--- config.mk ---
export PLATFORM = ihp-sg13g2
export DESIGN_NAME = fb_write_arbiter_flat
export DESIGN_NICKNAME = d
export VERILOG_FILES = /design/src/rtl/fb_pkg.sv /design/src/rtl/fb_write_arbiter_if.sv /design/src/rtl/rr_arbiter.sv /design/src/rtl/fb_write_arbiter.sv /design/src/flat_wrapper.sv
export SDC_FILE = /design/constraint.sdc
export NUM_CORES = 1
export LEC_CHECK = 0
export BUFFER_PORTS_ARGS = -buffer_cell sg13g2_buf_2
export CAP_MARGIN = 20
export CORE_MARGIN = 25
export CORE_UTILIZATION = 27
export DETAILED_ROUTE_END_ITERATION = 10
export GPL_TIMING_DRIVEN = 0
export SLEW_MARGIN = 15
export SYNTH_ARGS = -nofsm -noshare
export SYNTH_HDL_FRONTEND = slang
export SYNTH_HIERARCHICAL = 1
export SYNTH_SLANG_ARGS = --single-unit
--- constraint.sdc ---
create_clock -name clk -period 2.6 [get_ports clk]
set_clock_uncertainty 0.15 [all_clocks]
set_input_delay 0 -clock clk [delete_from_list [all_inputs] [get_ports clk]]
set_output_delay 0 -clock clk [all_outputs]
set_load 0.01 [all_outputs]
--- src/rtl/fb_pkg.sv ---
// fb_pkg: shared frame-buffer geometry, colours and arbiter state type
package fb_pkg;
   localparam int SCREEN_W = 176;
   localparam int SCREEN_H = 120;
   localparam int FB_WORDS = SCREEN_W * SCREEN_H;
   localparam int FB_AW = 15;
   localparam int FB_DW = 3;
   localparam logic [2:0] COLOR_SCREEN = 3'b101;
   localparam logic [2:0] COLOR_OBJECT = 3'b111;
   localparam int PADDLE_W = 4;
   localparam int PADDLE_H = 24;
   localparam int PADDLE_X = 8;
   localparam int BALL_SIZE = 4;
   typedef enum logic {CLEAR, ARB} fb_state_t;
   function automatic int px_addr(input int x, input int y);
      return y * SCREEN_W + x;
   endfunction
endpackage

--- src/rtl/fb_write_arbiter_if.sv ---
// fb_write_arbiter_if: requester handshake, control and frame-buffer write port
interface fb_write_arbiter_if #(
   parameter int AW = 15,
   parameter int DW = 3,
   parameter int NREQ = 2
);
   logic [NREQ-1:0]    req_valid;
   logic [NREQ*AW-1:0] req_addr;
   logic [NREQ*DW-1:0] req_data;
   logic [NREQ-1:0]    req_ready;
   logic               clr_req;
   logic               fb_hold;
   logic               clr_busy;
   logic [AW-1:0]      mem_px_addr;
   logic [DW-1:0]      mem_px_data;
   logic               px_wr;
   logic               err_oob;
   modport master (
      output req_valid, req_addr, req_data, clr_req, fb_hold,
      input  req_ready, clr_busy, mem_px_addr, mem_px_data, px_wr, err_oob
   );
   modport slave (
      input  req_valid, req_addr, req_data, clr_req, fb_hold,
      output req_ready, clr_busy, mem_px_addr, mem_px_data, px_wr, err_oob
   );
endinterface

--- src/rtl/rr_arbiter.sv ---
// rr_arbiter: combinational one-hot grant, first request at or above the pointer with wrap
module rr_arbiter #(
   parameter int NREQ = 2,
   localparam int PW = $clog2(NREQ)
) (
   input  logic [NREQ-1:0] i_req,
   input  logic [PW-1:0]   i_ptr,
   output logic [NREQ-1:0] o_gnt,
   output logic [PW-1:0]   o_idx
);
   logic [PW:0] w_j;
   logic        w_found;
   // scan NREQ slots starting at the pointer, take the first valid one
   always_comb begin
      o_gnt = '0;
      o_idx = '0;
      w_found = 1'b0;
      w_j = '0;
      for (int k = 0; k < NREQ; k++) begin
         w_j = {1'b0, i_ptr} + (PW+1)'(k);
         if (w_j >= (PW+1)'(NREQ)) w_j = w_j - (PW+1)'(NREQ);
         if (!w_found && i_req[w_j[PW-1:0]]) begin
            w_found = 1'b1;
            o_gnt[w_j[PW-1:0]] = 1'b1;
            o_idx = w_j[PW-1:0];
         end
      end
   end
endmodule

--- src/rtl/fb_write_arbiter.sv ---
// fb_write_arbiter: round-robin frame-buffer write sharing with built-in screen clear
module fb_write_arbiter
   import fb_pkg::*;
#(
   parameter int AW = 15,
   parameter int DW = 3,
   parameter int NREQ = 2,
   parameter int SCREEN_W = fb_pkg::SCREEN_W,
   parameter int SCREEN_H = fb_pkg::SCREEN_H,
   parameter logic [DW-1:0] COLOR_SCREEN = fb_pkg::COLOR_SCREEN
) (
   input logic clk,
   input logic rst,
   fb_write_arbiter_if.slave bus
);
   localparam int PW = $clog2(NREQ);
   localparam int NWORDS = SCREEN_W * SCREEN_H;
   localparam logic [AW-1:0] LAST = AW'(NWORDS - 1);
   localparam logic [AW:0] LIMIT = (AW+1)'(NWORDS);
   fb_state_t       r_state, w_state_nxt;
   logic [AW-1:0]   r_cnt, w_cnt_nxt;
   logic [PW-1:0]   r_ptr;
   logic            r_px_wr, r_err_oob, r_clr_busy;
   logic [AW-1:0]   r_addr;
   logic [DW-1:0]   r_data;
   logic [NREQ-1:0] w_gnt;
   logic [PW-1:0]   w_idx;
   logic            w_clr_wr, w_xfer, w_oob;
   logic [AW-1:0]   w_addr;
   logic [DW-1:0]   w_data;
   rr_arbiter #(.NREQ(NREQ)) u_rr (
      .i_req(bus.req_valid),
      .i_ptr(r_ptr),
      .o_gnt(w_gnt),
      .o_idx(w_idx)
   );
   assign w_addr = bus.req_addr[int'(w_idx)*AW +: AW];
   assign w_data = bus.req_data[int'(w_idx)*DW +: DW];
   assign w_xfer = |bus.req_ready;
   assign w_oob = {1'b0, w_addr} >= LIMIT;
   // next state, clear stepping and grant gating; clr_req pre-empts any grant
   always_comb begin
      w_state_nxt = r_state;
      w_cnt_nxt = r_cnt;
      w_clr_wr = 1'b0;
      bus.req_ready = '0;
      if (r_state == CLEAR) begin
         if (!bus.fb_hold) begin
            w_clr_wr = 1'b1;
            w_cnt_nxt = (r_cnt == LAST) ? '0 : r_cnt + 1'b1;
            if (r_cnt == LAST) w_state_nxt = ARB;
         end
      end else if (bus.clr_req) begin
         w_state_nxt = CLEAR;
      end else if (!bus.fb_hold) begin
         bus.req_ready = w_gnt;
      end
   end
   // state, pointer and registered write port; dropped out-of-range writes flag err_oob
   always_ff @(posedge clk or negedge rst) begin
      if (!rst) begin
         r_state <= CLEAR;
         r_cnt <= '0;
         r_ptr <= '0;
         r_px_wr <= 1'b0;
         r_err_oob <= 1'b0;
         r_clr_busy <= 1'b0;
         r_addr <= '0;
         r_data <= '0;
      end else begin
         r_state <= w_state_nxt;
         r_cnt <= w_cnt_nxt;
         r_clr_busy <= (w_state_nxt == CLEAR);
         r_px_wr <= w_clr_wr | (w_xfer & ~w_oob);
         r_err_oob <= w_xfer & w_oob;
         if (w_clr_wr) begin
            r_addr <= r_cnt;
            r_data <= COLOR_SCREEN;
         end else if (w_xfer && !w_oob) begin
            r_addr <= w_addr;
            r_data <= w_data;
         end
         if (w_xfer) r_ptr <= (w_idx == PW'(NREQ - 1)) ? '0 : w_idx + 1'b1;
      end
   end
   assign bus.mem_px_addr = r_addr;
   assign bus.mem_px_data = r_data;
   assign bus.px_wr = r_px_wr;
   assign bus.err_oob = r_err_oob;
   assign bus.clr_busy = r_clr_busy;
endmodule

--- src/flat_wrapper.sv ---
// flat-port wrapper written by rule: the top's interface ports become plain ports
module fb_write_arbiter_flat import fb_pkg::*;
#(
   parameter int AW = 15,
   parameter int DW = 3,
   parameter int NREQ = 2,
   parameter int SCREEN_W = fb_pkg::SCREEN_W,
   parameter int SCREEN_H = fb_pkg::SCREEN_H,
   parameter logic [DW-1:0] COLOR_SCREEN = fb_pkg::COLOR_SCREEN
)
  (clk, rst, bus_req_valid, bus_req_addr, bus_req_data, bus_clr_req, bus_fb_hold, bus_req_ready, bus_clr_busy, bus_mem_px_addr, bus_mem_px_data, bus_px_wr, bus_err_oob);
  fb_write_arbiter_if #(.AW(AW), .DW(DW), .NREQ(NREQ)) bus_i ();
  input logic clk;
  input logic rst;
  input wire logic [$bits(bus_i.req_valid)-1:0] bus_req_valid;
  input wire logic [$bits(bus_i.req_addr)-1:0] bus_req_addr;
  input wire logic [$bits(bus_i.req_data)-1:0] bus_req_data;
  input wire logic [$bits(bus_i.clr_req)-1:0] bus_clr_req;
  input wire logic [$bits(bus_i.fb_hold)-1:0] bus_fb_hold;
  output wire logic [$bits(bus_i.req_ready)-1:0] bus_req_ready;
  output wire logic [$bits(bus_i.clr_busy)-1:0] bus_clr_busy;
  output wire logic [$bits(bus_i.mem_px_addr)-1:0] bus_mem_px_addr;
  output wire logic [$bits(bus_i.mem_px_data)-1:0] bus_mem_px_data;
  output wire logic [$bits(bus_i.px_wr)-1:0] bus_px_wr;
  output wire logic [$bits(bus_i.err_oob)-1:0] bus_err_oob;
  assign bus_i.req_valid = bus_req_valid;
  assign bus_i.req_addr = bus_req_addr;
  assign bus_i.req_data = bus_req_data;
  assign bus_i.clr_req = bus_clr_req;
  assign bus_i.fb_hold = bus_fb_hold;
  assign bus_req_ready = bus_i.req_ready;
  assign bus_clr_busy = bus_i.clr_busy;
  assign bus_mem_px_addr = bus_i.mem_px_addr;
  assign bus_mem_px_data = bus_i.mem_px_data;
  assign bus_px_wr = bus_i.px_wr;
  assign bus_err_oob = bus_i.err_oob;
  fb_write_arbiter #(.AW(AW), .DW(DW), .NREQ(NREQ), .SCREEN_W(SCREEN_W), .SCREEN_H(SCREEN_H), .COLOR_SCREEN(COLOR_SCREEN)) u_core (.clk(clk), .rst(rst), .bus(bus_i));
endmodule
* After elaboration in Yosys (flattened, before gate mapping)
Index checks and enable logic that the tools add are counted.
Storage, ports and cells: register bits 38, output and inout bits 23, input bits 42, logic and storage cells 72
Cells by class: muxes and demuxes 30, bitwise gates (word level) 8, multiply operators 2, magnitude comparators 7, shift-type cells 2, add/subtract/negate cells 5, eq/ne operators 1, reduce and logical (&&, ||, !) cells 9
Operators by type and width (number):
- 15-bit two-way mux | 3
- 30-bit by 32-bit indexed part select with 15-bit output | 1
- 6-bit by 32-bit indexed part select with 3-bit output | 1
- 1-bit two-way mux | 18
- 15-bit by 1-bit adder with 15-bit output, second input constant | 1
- 15-bit == test, second input constant | 1
- 15-bit greater-or-equal comparator, second input constant | 1
- 2-bit two-way mux | 5
- 3-bit two-way mux | 2
- 1-bit by 4-bit multiplier with 5-bit output, second input constant | 1
- 1-bit logical AND | 4
- 1-bit by 2-bit less-than comparator with 1-bit output, second input constant | 2
- 1-bit NOT | 4
- 1-bit by 2-bit multiplier with 3-bit output, second input constant | 1
- 1-bit by 1-bit adder with 2-bit output, second input constant | 1
- 1-bit AND | 2
- 1-bit demux with 1-bit select | 2
- 1-bit greater-or-equal comparator, second input constant | 2
- 1-bit by 2-bit greater-or-equal comparator with 1-bit output, second input constant | 1
- 2-bit greater-or-equal comparator, second input constant | 1
- 1-bit logical NOT | 2
- 2-bit bitwise OR | 1
- 2-bit AND reduction | 1
- 2-bit nonzero test | 1
- 4 further kinds | 5

* Depth between registers and ports, before layout
Gate-level depths: netlist (run 1).
word-level depth 16, depth in mapped cells 10, gate-level depth less buffers 7

* By module
Netlist (run 1), hierarchy kept.
Modules (own cells, without submodules):
- fb_write_arbiter | area an instance 3799.3 µm², cells an instance 213, seq. area each 1861.6 µm², instances 1
- rr_arbiter | area an instance 39.9 µm², cells an instance 5, seq. area each 0.0 µm², instances 1

* Worst setup path after synthesis (run 1)
No wires, ideal clock.
kind register -> register, start reg u_core.r_ptr, end reg u_core.r_addr[10] (netlist: u_core/bus.mem_px_addr[10]), library setup time 0.138 ns, stages on the path, launching flop included 11, data arrival time 1.175 ns, path buffers 3, path slack 1.137 ns, path through dfrbpq_1 nand2b_1 and2_1 buf_1 nor2_1 or3_1 buf_4 a21oi_2 buf_8 a21oi_2 a221oi_1
On the way: elaborated cells on any way between the ends 41
RTL lines:
- start: declaration | RTL line fb_write_arbiter.sv:22 | logic [PW-1:0] r_ptr;
- start signal: assignment | RTL line fb_write_arbiter.sv:83 | if (w_xfer) r_ptr <= (w_idx == PW'(NREQ - 1)) ? '0 : w_idx + 1'b1;
- 1-bit by 2-bit greater-or-equal comparator with 1-bit output / 1-bit subtractor (equally long branches) | RTL line rr_arbiter.sv:21 | if (w_j >= (PW+1)'(NREQ)) w_j = w_j - (PW+1)'(NREQ);
- 1-bit two-way mux | RTL line rr_arbiter.sv:21
- 1-bit two-way mux (implied by the code) (2 in a row) | RTL line rr_arbiter.sv:22 | if (!w_found && i_req[w_j[PW-1:0]]) begin
- 1-bit two-way mux | RTL line rr_arbiter.sv:22
- 1-bit logical NOT | RTL line rr_arbiter.sv:22
- 1-bit logical AND | RTL line rr_arbiter.sv:22
- 1-bit two-way mux * | RTL line rr_arbiter.sv:22
- via u_core.w_idx | RTL line fb_write_arbiter.sv:27 | logic [PW-1:0] w_idx;
- 1-bit by 4-bit multiplier with 5-bit output * | RTL line fb_write_arbiter.sv:37 | assign w_addr = bus.req_addr[int'(w_idx)*AW +: AW];
- 30-bit by 32-bit indexed part select with 15-bit output * | RTL line fb_write_arbiter.sv:37
- 15-bit greater-or-equal comparator | RTL line fb_write_arbiter.sv:40 | assign w_oob = {1'b0, w_addr} >= LIMIT;
- 1-bit logical NOT | RTL line fb_write_arbiter.sv:79 | end else if (w_xfer && !w_oob) begin
- 1-bit logical AND | RTL line fb_write_arbiter.sv:79
- 2-bit nonzero test (no source line)
- end signal: assignment | RTL line fb_write_arbiter.sv:77 | r_addr <= r_cnt;
- end signal: assignment | RTL line fb_write_arbiter.sv:80 | r_addr <= w_addr;
- end: declaration | RTL line fb_write_arbiter.sv:24 | logic [AW-1:0] r_addr;
Mark *: on every way through the listed nets, which the timed path passes. The rest lies on a longest branch. The select of a mux whose other input is x is not followed. A chain may end at the register's enable or synchronous reset.

* Final worst setup path (run 1)
start reg u_core.r_ptr, end reg u_core.r_addr[9] (netlist: u_core/bus.mem_px_addr[9])
Same word-level chain as after synthesis.

==> metrics.yaml, run 1 <==
run_status: "finished, final reports clean"
maxSlewViolCount: 0
finalHoldWorstSlack_ns: 0.0639
fanout_violations: 0
synth_seq_cells: 38
vias_in_the_first_global_route: 2164
chipHeight_microns: 169
initial_utilization_pct: 27.6
post_cts_resize_count: 0
clock_tree.htree_level_count: 3
routed_wirelength_microns: 10500
slew_headroom_pct: 81.9
yosys.area_share.simple_pct: 19.7
ios: 65
seqCellArea_sq_um: 1860
grt_antenna_before_repair: 0
yosysSeqAreaShare_pct: 48.5
critical_path.cell_chain: "nand2b_1, and2_1, buf_8, buf_1, nand2b_2, o21ai_1, a21o_1, buf_4, buf_16, buf_1, a21oi_2, a221oi_1"
compound_gate_fraction_of_synth_area_pct: 16.9
drive_above_1_share_pct: 28.3
floorplan.core_area_sq_um: 13900
floorplan.tapcells: 0
die_width_microns: 169
grt-ovfl-total: 0
die-area_sq_um: 28600
power-per-cell-area_nw_per_um2: 279
final_core_utilization_pct: 38.1
fin_crit_ns: 2.31
cts_buffer_depth: 2
worst-path-stages: 12
timing.critical_path.required_ns: 2.53
fill_cells: 894
r2r_setup_slk_ns: 0.29
layout.nets: 388
syn-mean-instance-area_sq_um: 17.6
critical_path.max_stage_delay_ns: 0.25
grt_start_max_net_pins: 9
gpl.final_weighted_congestion: 0.515
rr_endpoint: "u_core/bus.mem_px_addr[9]"
synth_comb_area_leader: "simple AND/OR/NAND/NOR gates"
clock_tree.root_cell: "sg13g2_buf_4"
grt.total_usage_pct: 4.97
num_vias: 2105
critical_path.slowest_cell: "sg13g2_buf_1"
viasPerCell: 6.08
ant_nets: 0
design_power_total_mw: 1.48
post_synthesis_cell_area_sq_um: 3840
cp_num_buf_inv: 5
regToRegStartpoint: "u_core/r_ptr"
max_cap_violations: 0
arrival_ns: 2.24
antennaDiodeCount: 0
setup.worst_path.start: "u_core/r_ptr"
synthesis.instances: 218
std_cell_rows: 31
cp_common_cell: "sg13g2_buf_1"
max_clock_freq_mhz: 432
vdd.ir_drop.worst_uv: 5270
path_delay_family: "buffers and inverters"
rsz0062_at_grt: "no"
kind_of_end_point_of_the_critical_path: "register"
worstHoldPathType: "in -> reg"
post_synth_xor_area_fraction_pct: 4.54
fin_tns_setup_ns: 0
place.port_buffers: 64
critical_path_peak_fanout: 8
routed_wire_length_per_instance_microns: 30.3
path_clk_slew_ns: 0.04
synth.area.mux_share_pct: 4.30
timing.final.crit_share_pct: 89.0
grt_first_pass_wirelength_microns: 15500
drt_iter0_markers: 136
layoutNonFillerInstCount: 346
area_delta_synth_final_pct: 37.8
hold_violations: 0
setup_viol_count_final: 0
route.detailed.drc: 0
kind_of_critical_path: "reg -> reg"
dp_hpwl_microns: 7900
worstSetupEndpoint: "u_core/bus.mem_px_addr[9]"
cts-buffers-inserted: 9
placed_cells_incl_taps: 297
cts.sink_count: 38
tritoncts: "built"
setup.worst_path.start_class: "register"
multi_input_area_sq_um: 1740
yosysWarnings: 5
p_leak_nw: 571
tightestPinTransition_ns: 0.453
synth_cell_types: 34
drt-pass1-iter-count: 4
synthesis.nets: 260
worst_r2r_path_depth: 12
clk-insertion-delay-late_ns: 0.23
## synthesized netlist by cell type (all sizes together)
| cell | count | area [sq um] |
|---|---|---|
| dfrbpq | 38 | 1860 |
| nor2 | 24 | 178 |
| o21ai | 20 | 181 |
| nand2b | 19 | 178 |
| a21oi | 18 | 218 |
| a221oi | 14 | 203 |
| buf | 14 | 207 |
| nand2 | 10 | 76.2 |
| mux2 | 9 | 165 |
| xnor2 | 9 | 131 |
| and2 | 7 | 63.5 |
| inv | 5 | 27.2 |
| nand4 | 5 | 54.4 |
| or2 | 5 | 45.4 |
| nor3 | 4 | 50.8 |
| nand3 | 3 | 27.2 |
| nor2b | 3 | 30.8 |
| xor2 | 3 | 43.5 |
| a21o | 2 | 25.4 |
| a22oi | 2 | 21.7 |
| or3 | 2 | 25.4 |
| and4 | 1 | 14.5 |
| nor4 | 1 | 10.9 |
## timing repair
| action | in CTS | in global routing |
|---|---|---|
| hold buffers | 38 | 0 |
| setup buffers | 0 | 0 |
| endpoints found under the hold margin | 28 | 0 |
## metal layers
| metal | share of wire [%] | vias up | track usage (%) | wire (microns) |
|---|---|---|---|---|
| Metal1 | - | 1054 | - | - |
| Metal2 | 60 | 989 | 14.5 | 6250 |
| Metal3 | 37 | 62 | 6.31 | 3910 |
| Metal4 | 2.9 | 0 | 0 | 306 |
| Metal5 | 0 | - | 0 | 0 |
## tightest hold or removal path, delay by kind of cell
kind | cells | cell delay, ns
multiplexers | 1 | 0.16
AO/OA/AOI/OAI | 2 | 0.17
buffers and inverters | 1 | 0.05
## flip-flops by register name, indices dropped and copies added, names as in the netlist
| register | flops |
|---|---|
| u_core/r_cnt | 15 |
| u_core/bus.px_wr | 1 |
| u_core/bus.mem_px_data | 3 |
| u_core/bus.mem_px_addr | 15 |
| u_core/r_state | 1 |
| u_core/bus.clr_busy | 1 |
| u_core/bus.err_oob | 1 |
| u_core/r_ptr | 1 |
## kinds of logic after synthesis
family / after synthesis
DFF: 38
xor gates and xnor gates: 12
muxes: 9
AOI/OAI and AO/OA: 56
buffers and inverters: 19
and+or+nand+nor: 84
## metrics by stage
| stage | setup slack (ns) | area, sq um |
|---|---|---|
| finish | 0.286 | 5290 |
| global route | 0.121 | 5290 |
| CTS | 0.271 | 5290 |
| detailed placement | 0.290 | 4530 |
| global placement | 0.853 | 4420 |
| floorplan | 1.14 | 3840 |
## where the power goes
group,switching [mW],internal (mW)
Clock,0.137,0.129
Combinational,0.106,0.145
Sequential,0.0568,0.901
## cell type report
class	count	share of cell area, %
clock buffers	9	2.47
inverters	5	0.514
flip-flops and latches	38	35.2
repair buffers	117	24.8
clock inverters	2	0.206
multi-input cells	161	33.0
plain buffers	14	3.91
## cell usage in the layout (no fill, tap or decap), types with 9 or more instances in the layout
cell type,n
sg13g2_buf_4,11
sg13g2_a21oi_2,10
sg13g2_xnor2_1,9
sg13g2_o21ai_1,20
sg13g2_nand2b_1,18
sg13g2_buf_1,21
sg13g2_a221oi_1,14
sg13g2_nand2_1,9
sg13g2_nor2_1,23
sg13g2_dfrbpq_1,38
sg13g2_buf_2,66
sg13g2_dlygate4sd3_1,38
## worst min-delay path by stage
stage	from	to	slack [ns]	cells after the start
5_1_grt	bus_req_addr[29]	u_core/bus.mem_px_addr[14]	0.06	4
4_1_cts	bus_req_addr[29]	u_core/bus.mem_px_addr[14]	0.06	4
3_3_place_gp	bus_clr_req	u_core/r_state	0.06	3
6_report	bus_req_addr[29]	u_core/bus.mem_px_addr[14]	0.06	4
3_5_place_dp	bus_clr_req	u_core/r_state	0.06	3
2_1_floorplan	rst	u_core/bus.clr_busy	-0.05	0
(Power assumes the default switching activity.)
==> run 2, diff against run 1 <==
--- a/config.mk
+++ b/config.mk
@@ -9,6 +9,7 @@
 export CAP_MARGIN = 20
 export CORE_MARGIN = 25
 export CORE_UTILIZATION = 27
+export CTS_BUF_LIST = sg13g2_buf_8
 export DETAILED_ROUTE_END_ITERATION = 10
 export GPL_TIMING_DRIVEN = 0
 export SLEW_MARGIN = 15
==> metrics.yaml, run 2 (synthesis results as in run 1) <==
cts_buffer_depth: 2  # unchanged
setup_viol_count_final: 0  # unchanged
fin_crit_ns: 2.26  # -0.0503 ns
kind_of_critical_path: "reg -> reg"
post-cts-setup-buffers: 0  # unchanged
grt_start_max_net_pins: 9  # unchanged
ant_nets: 0  # unchanged
tightestPinTransition_ns: 0.454  # +0.000968 ns
share_seq_of_total_power_pct: 59.4  # -5.5 points
critical_path_peak_fanout: 8  # unchanged
ios: 65  # unchanged
p_comb_share_pct: 15.0  # -2.0 points
cts.sink_count: 38  # unchanged
cp_common_cell: "sg13g2_buf_1"
worstHoldPathType: "in -> reg"
switching_share_pct: 19.7  # -0.61 points
internal_power_mw: 1.30  # +10%
rsz0062_at_grt: "no"
fanout_violations: 0  # unchanged
detailedPlace.worstSlack_ns: 0.290  # unchanged
run_status: "finished, final reports clean"
grt_first_pass_wirelength_microns: 15300  # -1.6%
power.clock.fraction_pct: 25.6  # +7.6 points
power-per-cell-area_nw_per_um2: 308  # +11%
most_frequent_standard_cell_in_the_layout_excluding_fill_and_tap_cells: "sg13g2_buf_2"
layout.nets: 380  # -2.1%
clk-insertion-delay-late_ns: 0.17  # -0.06 ns
hold_violations: 0  # unchanged
drive_above_1_share_pct: 29.0  # +0.67 points
post_cts_resize_count: 0  # unchanged
grt-ovfl-total: 0  # unchanged
grt.total_usage_pct: 4.90  # -0.066 points
path_delay_family: "buffers and inverters"
die-area_sq_um: 28600  # unchanged
cts-buffers-inserted: 9  # unchanged
place.port_buffers: 64  # unchanged
max_cap_violations: 0  # unchanged
fin_tns_setup_ns: 0  # unchanged
arrival_ns: 2.14  # -0.10 ns
worst_r2r_path_depth: 12  # unchanged
layoutNonFillerInstCount: 338  # -2.3%
floorplan.core_area_sq_um: 13900  # unchanged
maxSlewViolCount: 0  # unchanged
clock_tree.root_cell: "sg13g2_buf_8"
setup_slack_ns: 0.336  # +0.0503 ns
num_vias: 2050  # -2.6%
setup.worst_path.start_class: "register"
critical_path.max_stage_delay_ns: 0.23  # -0.02 ns
std_cell_rows: 31  # unchanged
p_leak_nw: 573  # +0.28%
clock_tree.htree_level_count: 3  # unchanged
floorplan.tapcells: 0  # unchanged
route.detailed.drc: 0  # unchanged
max_clock_freq_mhz: 442  # +2.2%
antennaDiodeCount: 0  # unchanged
tritoncts: "built"
initial_utilization_pct: 27.6  # unchanged
timing.critical_path.required_ns: 2.47  # -0.06 ns
drt-pass1-iter-count: 4  # unchanged
routed_wire_length_per_instance_microns: 30.5  # +0.68%
slew_headroom_pct: 81.9  # about the same
vdd.ir_drop.worst_uv: 7950  # +51%
drt_iter0_markers: 150  # +10%
grt_antenna_before_repair: 0  # unchanged
critical_path.cell_chain: "nand2b_1, and2_1, buf_8, buf_1, nand2b_2, o21ai_1, a21o_1, buf_4, buf_16, buf_1, a21oi_2, a221oi_1"
dp_hpwl_microns: 7900  # unchanged
kind_of_end_point_of_the_critical_path: "register"
worst-path-stages: 12  # unchanged
cts.hold.buffers_added: 30  # -21%
vias_in_the_first_global_route: 2124  # -1.8%
worst_hold_path.num_cells: 4  # unchanged
chipHeight_microns: 169  # unchanged
mostFrequentLayoutCells: "sg13g2_buf_2 (66), sg13g2_dfrbpq_1 (38), sg13g2_dlygate4sd3_1 (30)"
cp_num_buf_inv: 5  # unchanged
fill_cells: 901  # +0.78%
gpl.final_weighted_congestion: 0.515  # unchanged
routed_wirelength_microns: 10300  # -1.7%
viasPerCell: 6.07  # -0.31%
timing.final.crit_share_pct: 87.1  # -1.9 points
path_clk_slew_ns: 0.03  # about the same
placed_cells_incl_taps: 297  # unchanged
die_width_microns: 169  # unchanged
critical_path.slowest_cell: "sg13g2_buf_1"
net-switching-power_uw: 318  # +6.3%
area_delta_synth_final_pct: 36.5
run 2: cell types whose count changed in the layout (fill, tap and decap cells not counted), sizes merged:
cell and delta:
dlygate4sd3 -8
run 2: per-layer routing:
metal   routed length (microns)  vias up  GRT usage [%]
Metal1                        -     1038              -
Metal2                     5920      957           13.9
Metal3                     3880       55           6.27
Metal4                      498        0          0.378
Metal5                        0        -              0
run 2: layout make-up:
class | instances | area [sq um] | share of cell area, %
Timing Repair Buffer | 109 | 1180 | 22.5
Sequential cell | 38 | 1860 | 35.5
Multi-Input combinational cell | 161 | 1740 | 33.3
Clock inverter | 2 | 10.9 | 0.208
Clock buffer | 9 | 212 | 4.05
Inverter | 5 | 27.2 | 0.519
Buffer | 14 | 207 | 3.95
run 2: worst paths after layout:
path	from	to	slack, ns
worst max-delay path	u_core/r_ptr	u_core/bus.mem_px_addr[9]	0.34
worst min-delay path	bus_req_addr[24]	u_core/bus.mem_px_addr[9]	0.002
worst max register to register	u_core/r_ptr	u_core/bus.mem_px_addr[9]	0.34
worst min register to register	u_core/r_cnt[3]	u_core/r_cnt[3]	0.15
max in group asynchronous	rst	u_core/bus.mem_px_addr[7]	1.80
min in group asynchronous	rst	u_core/r_cnt[4]	0.02
run 2: power groups by stage:
stage	clock network (mW)	logic, mW	registers (mW)
6_report	0.414	0.242	0.960
5_1_grt	0.444	0.268	0.970
4_1_cts	0.421	0.244	0.961
3_3_place_gp	0	0.199	0.964
3_5_place_dp	0	0.210	0.967
2_1_floorplan	0	0.105	0.964
run 2: metrics by stage:
step | hold WS [ns] | area, sq um | utilization [%] | power (mW)
final | 0.00232 | 5240 | 37.7 | 1.62
after global routing | 0.0155 | 5240 | 37.7 | 1.68
after CTS | 0.00324 | 5240 | 37.7 | 1.63
after detailed placement | 0.0630 | 4530 | 32.6 | 1.18
after global placement | 0.0622 | 4420 | 31.8 | 1.16
after floorplan | -0.0530 | 3840 | - | 1.07
run 2: worst reg2reg max path: stages (launching register included):
cell	delay, ns
sg13g2_dfrbpq_1	0.20
sg13g2_nand2b_1	0.08
sg13g2_and2_1	0.20
sg13g2_buf_8	0.13
sg13g2_buf_1	0.23
sg13g2_nand2b_2	0.10
sg13g2_o21ai_1	0.18
sg13g2_a21o_1	0.15
sg13g2_buf_4	0.12
sg13g2_buf_16	0.08
sg13g2_buf_1	0.22
sg13g2_a21oi_2	0.10
sg13g2_a221oi_1	0.17
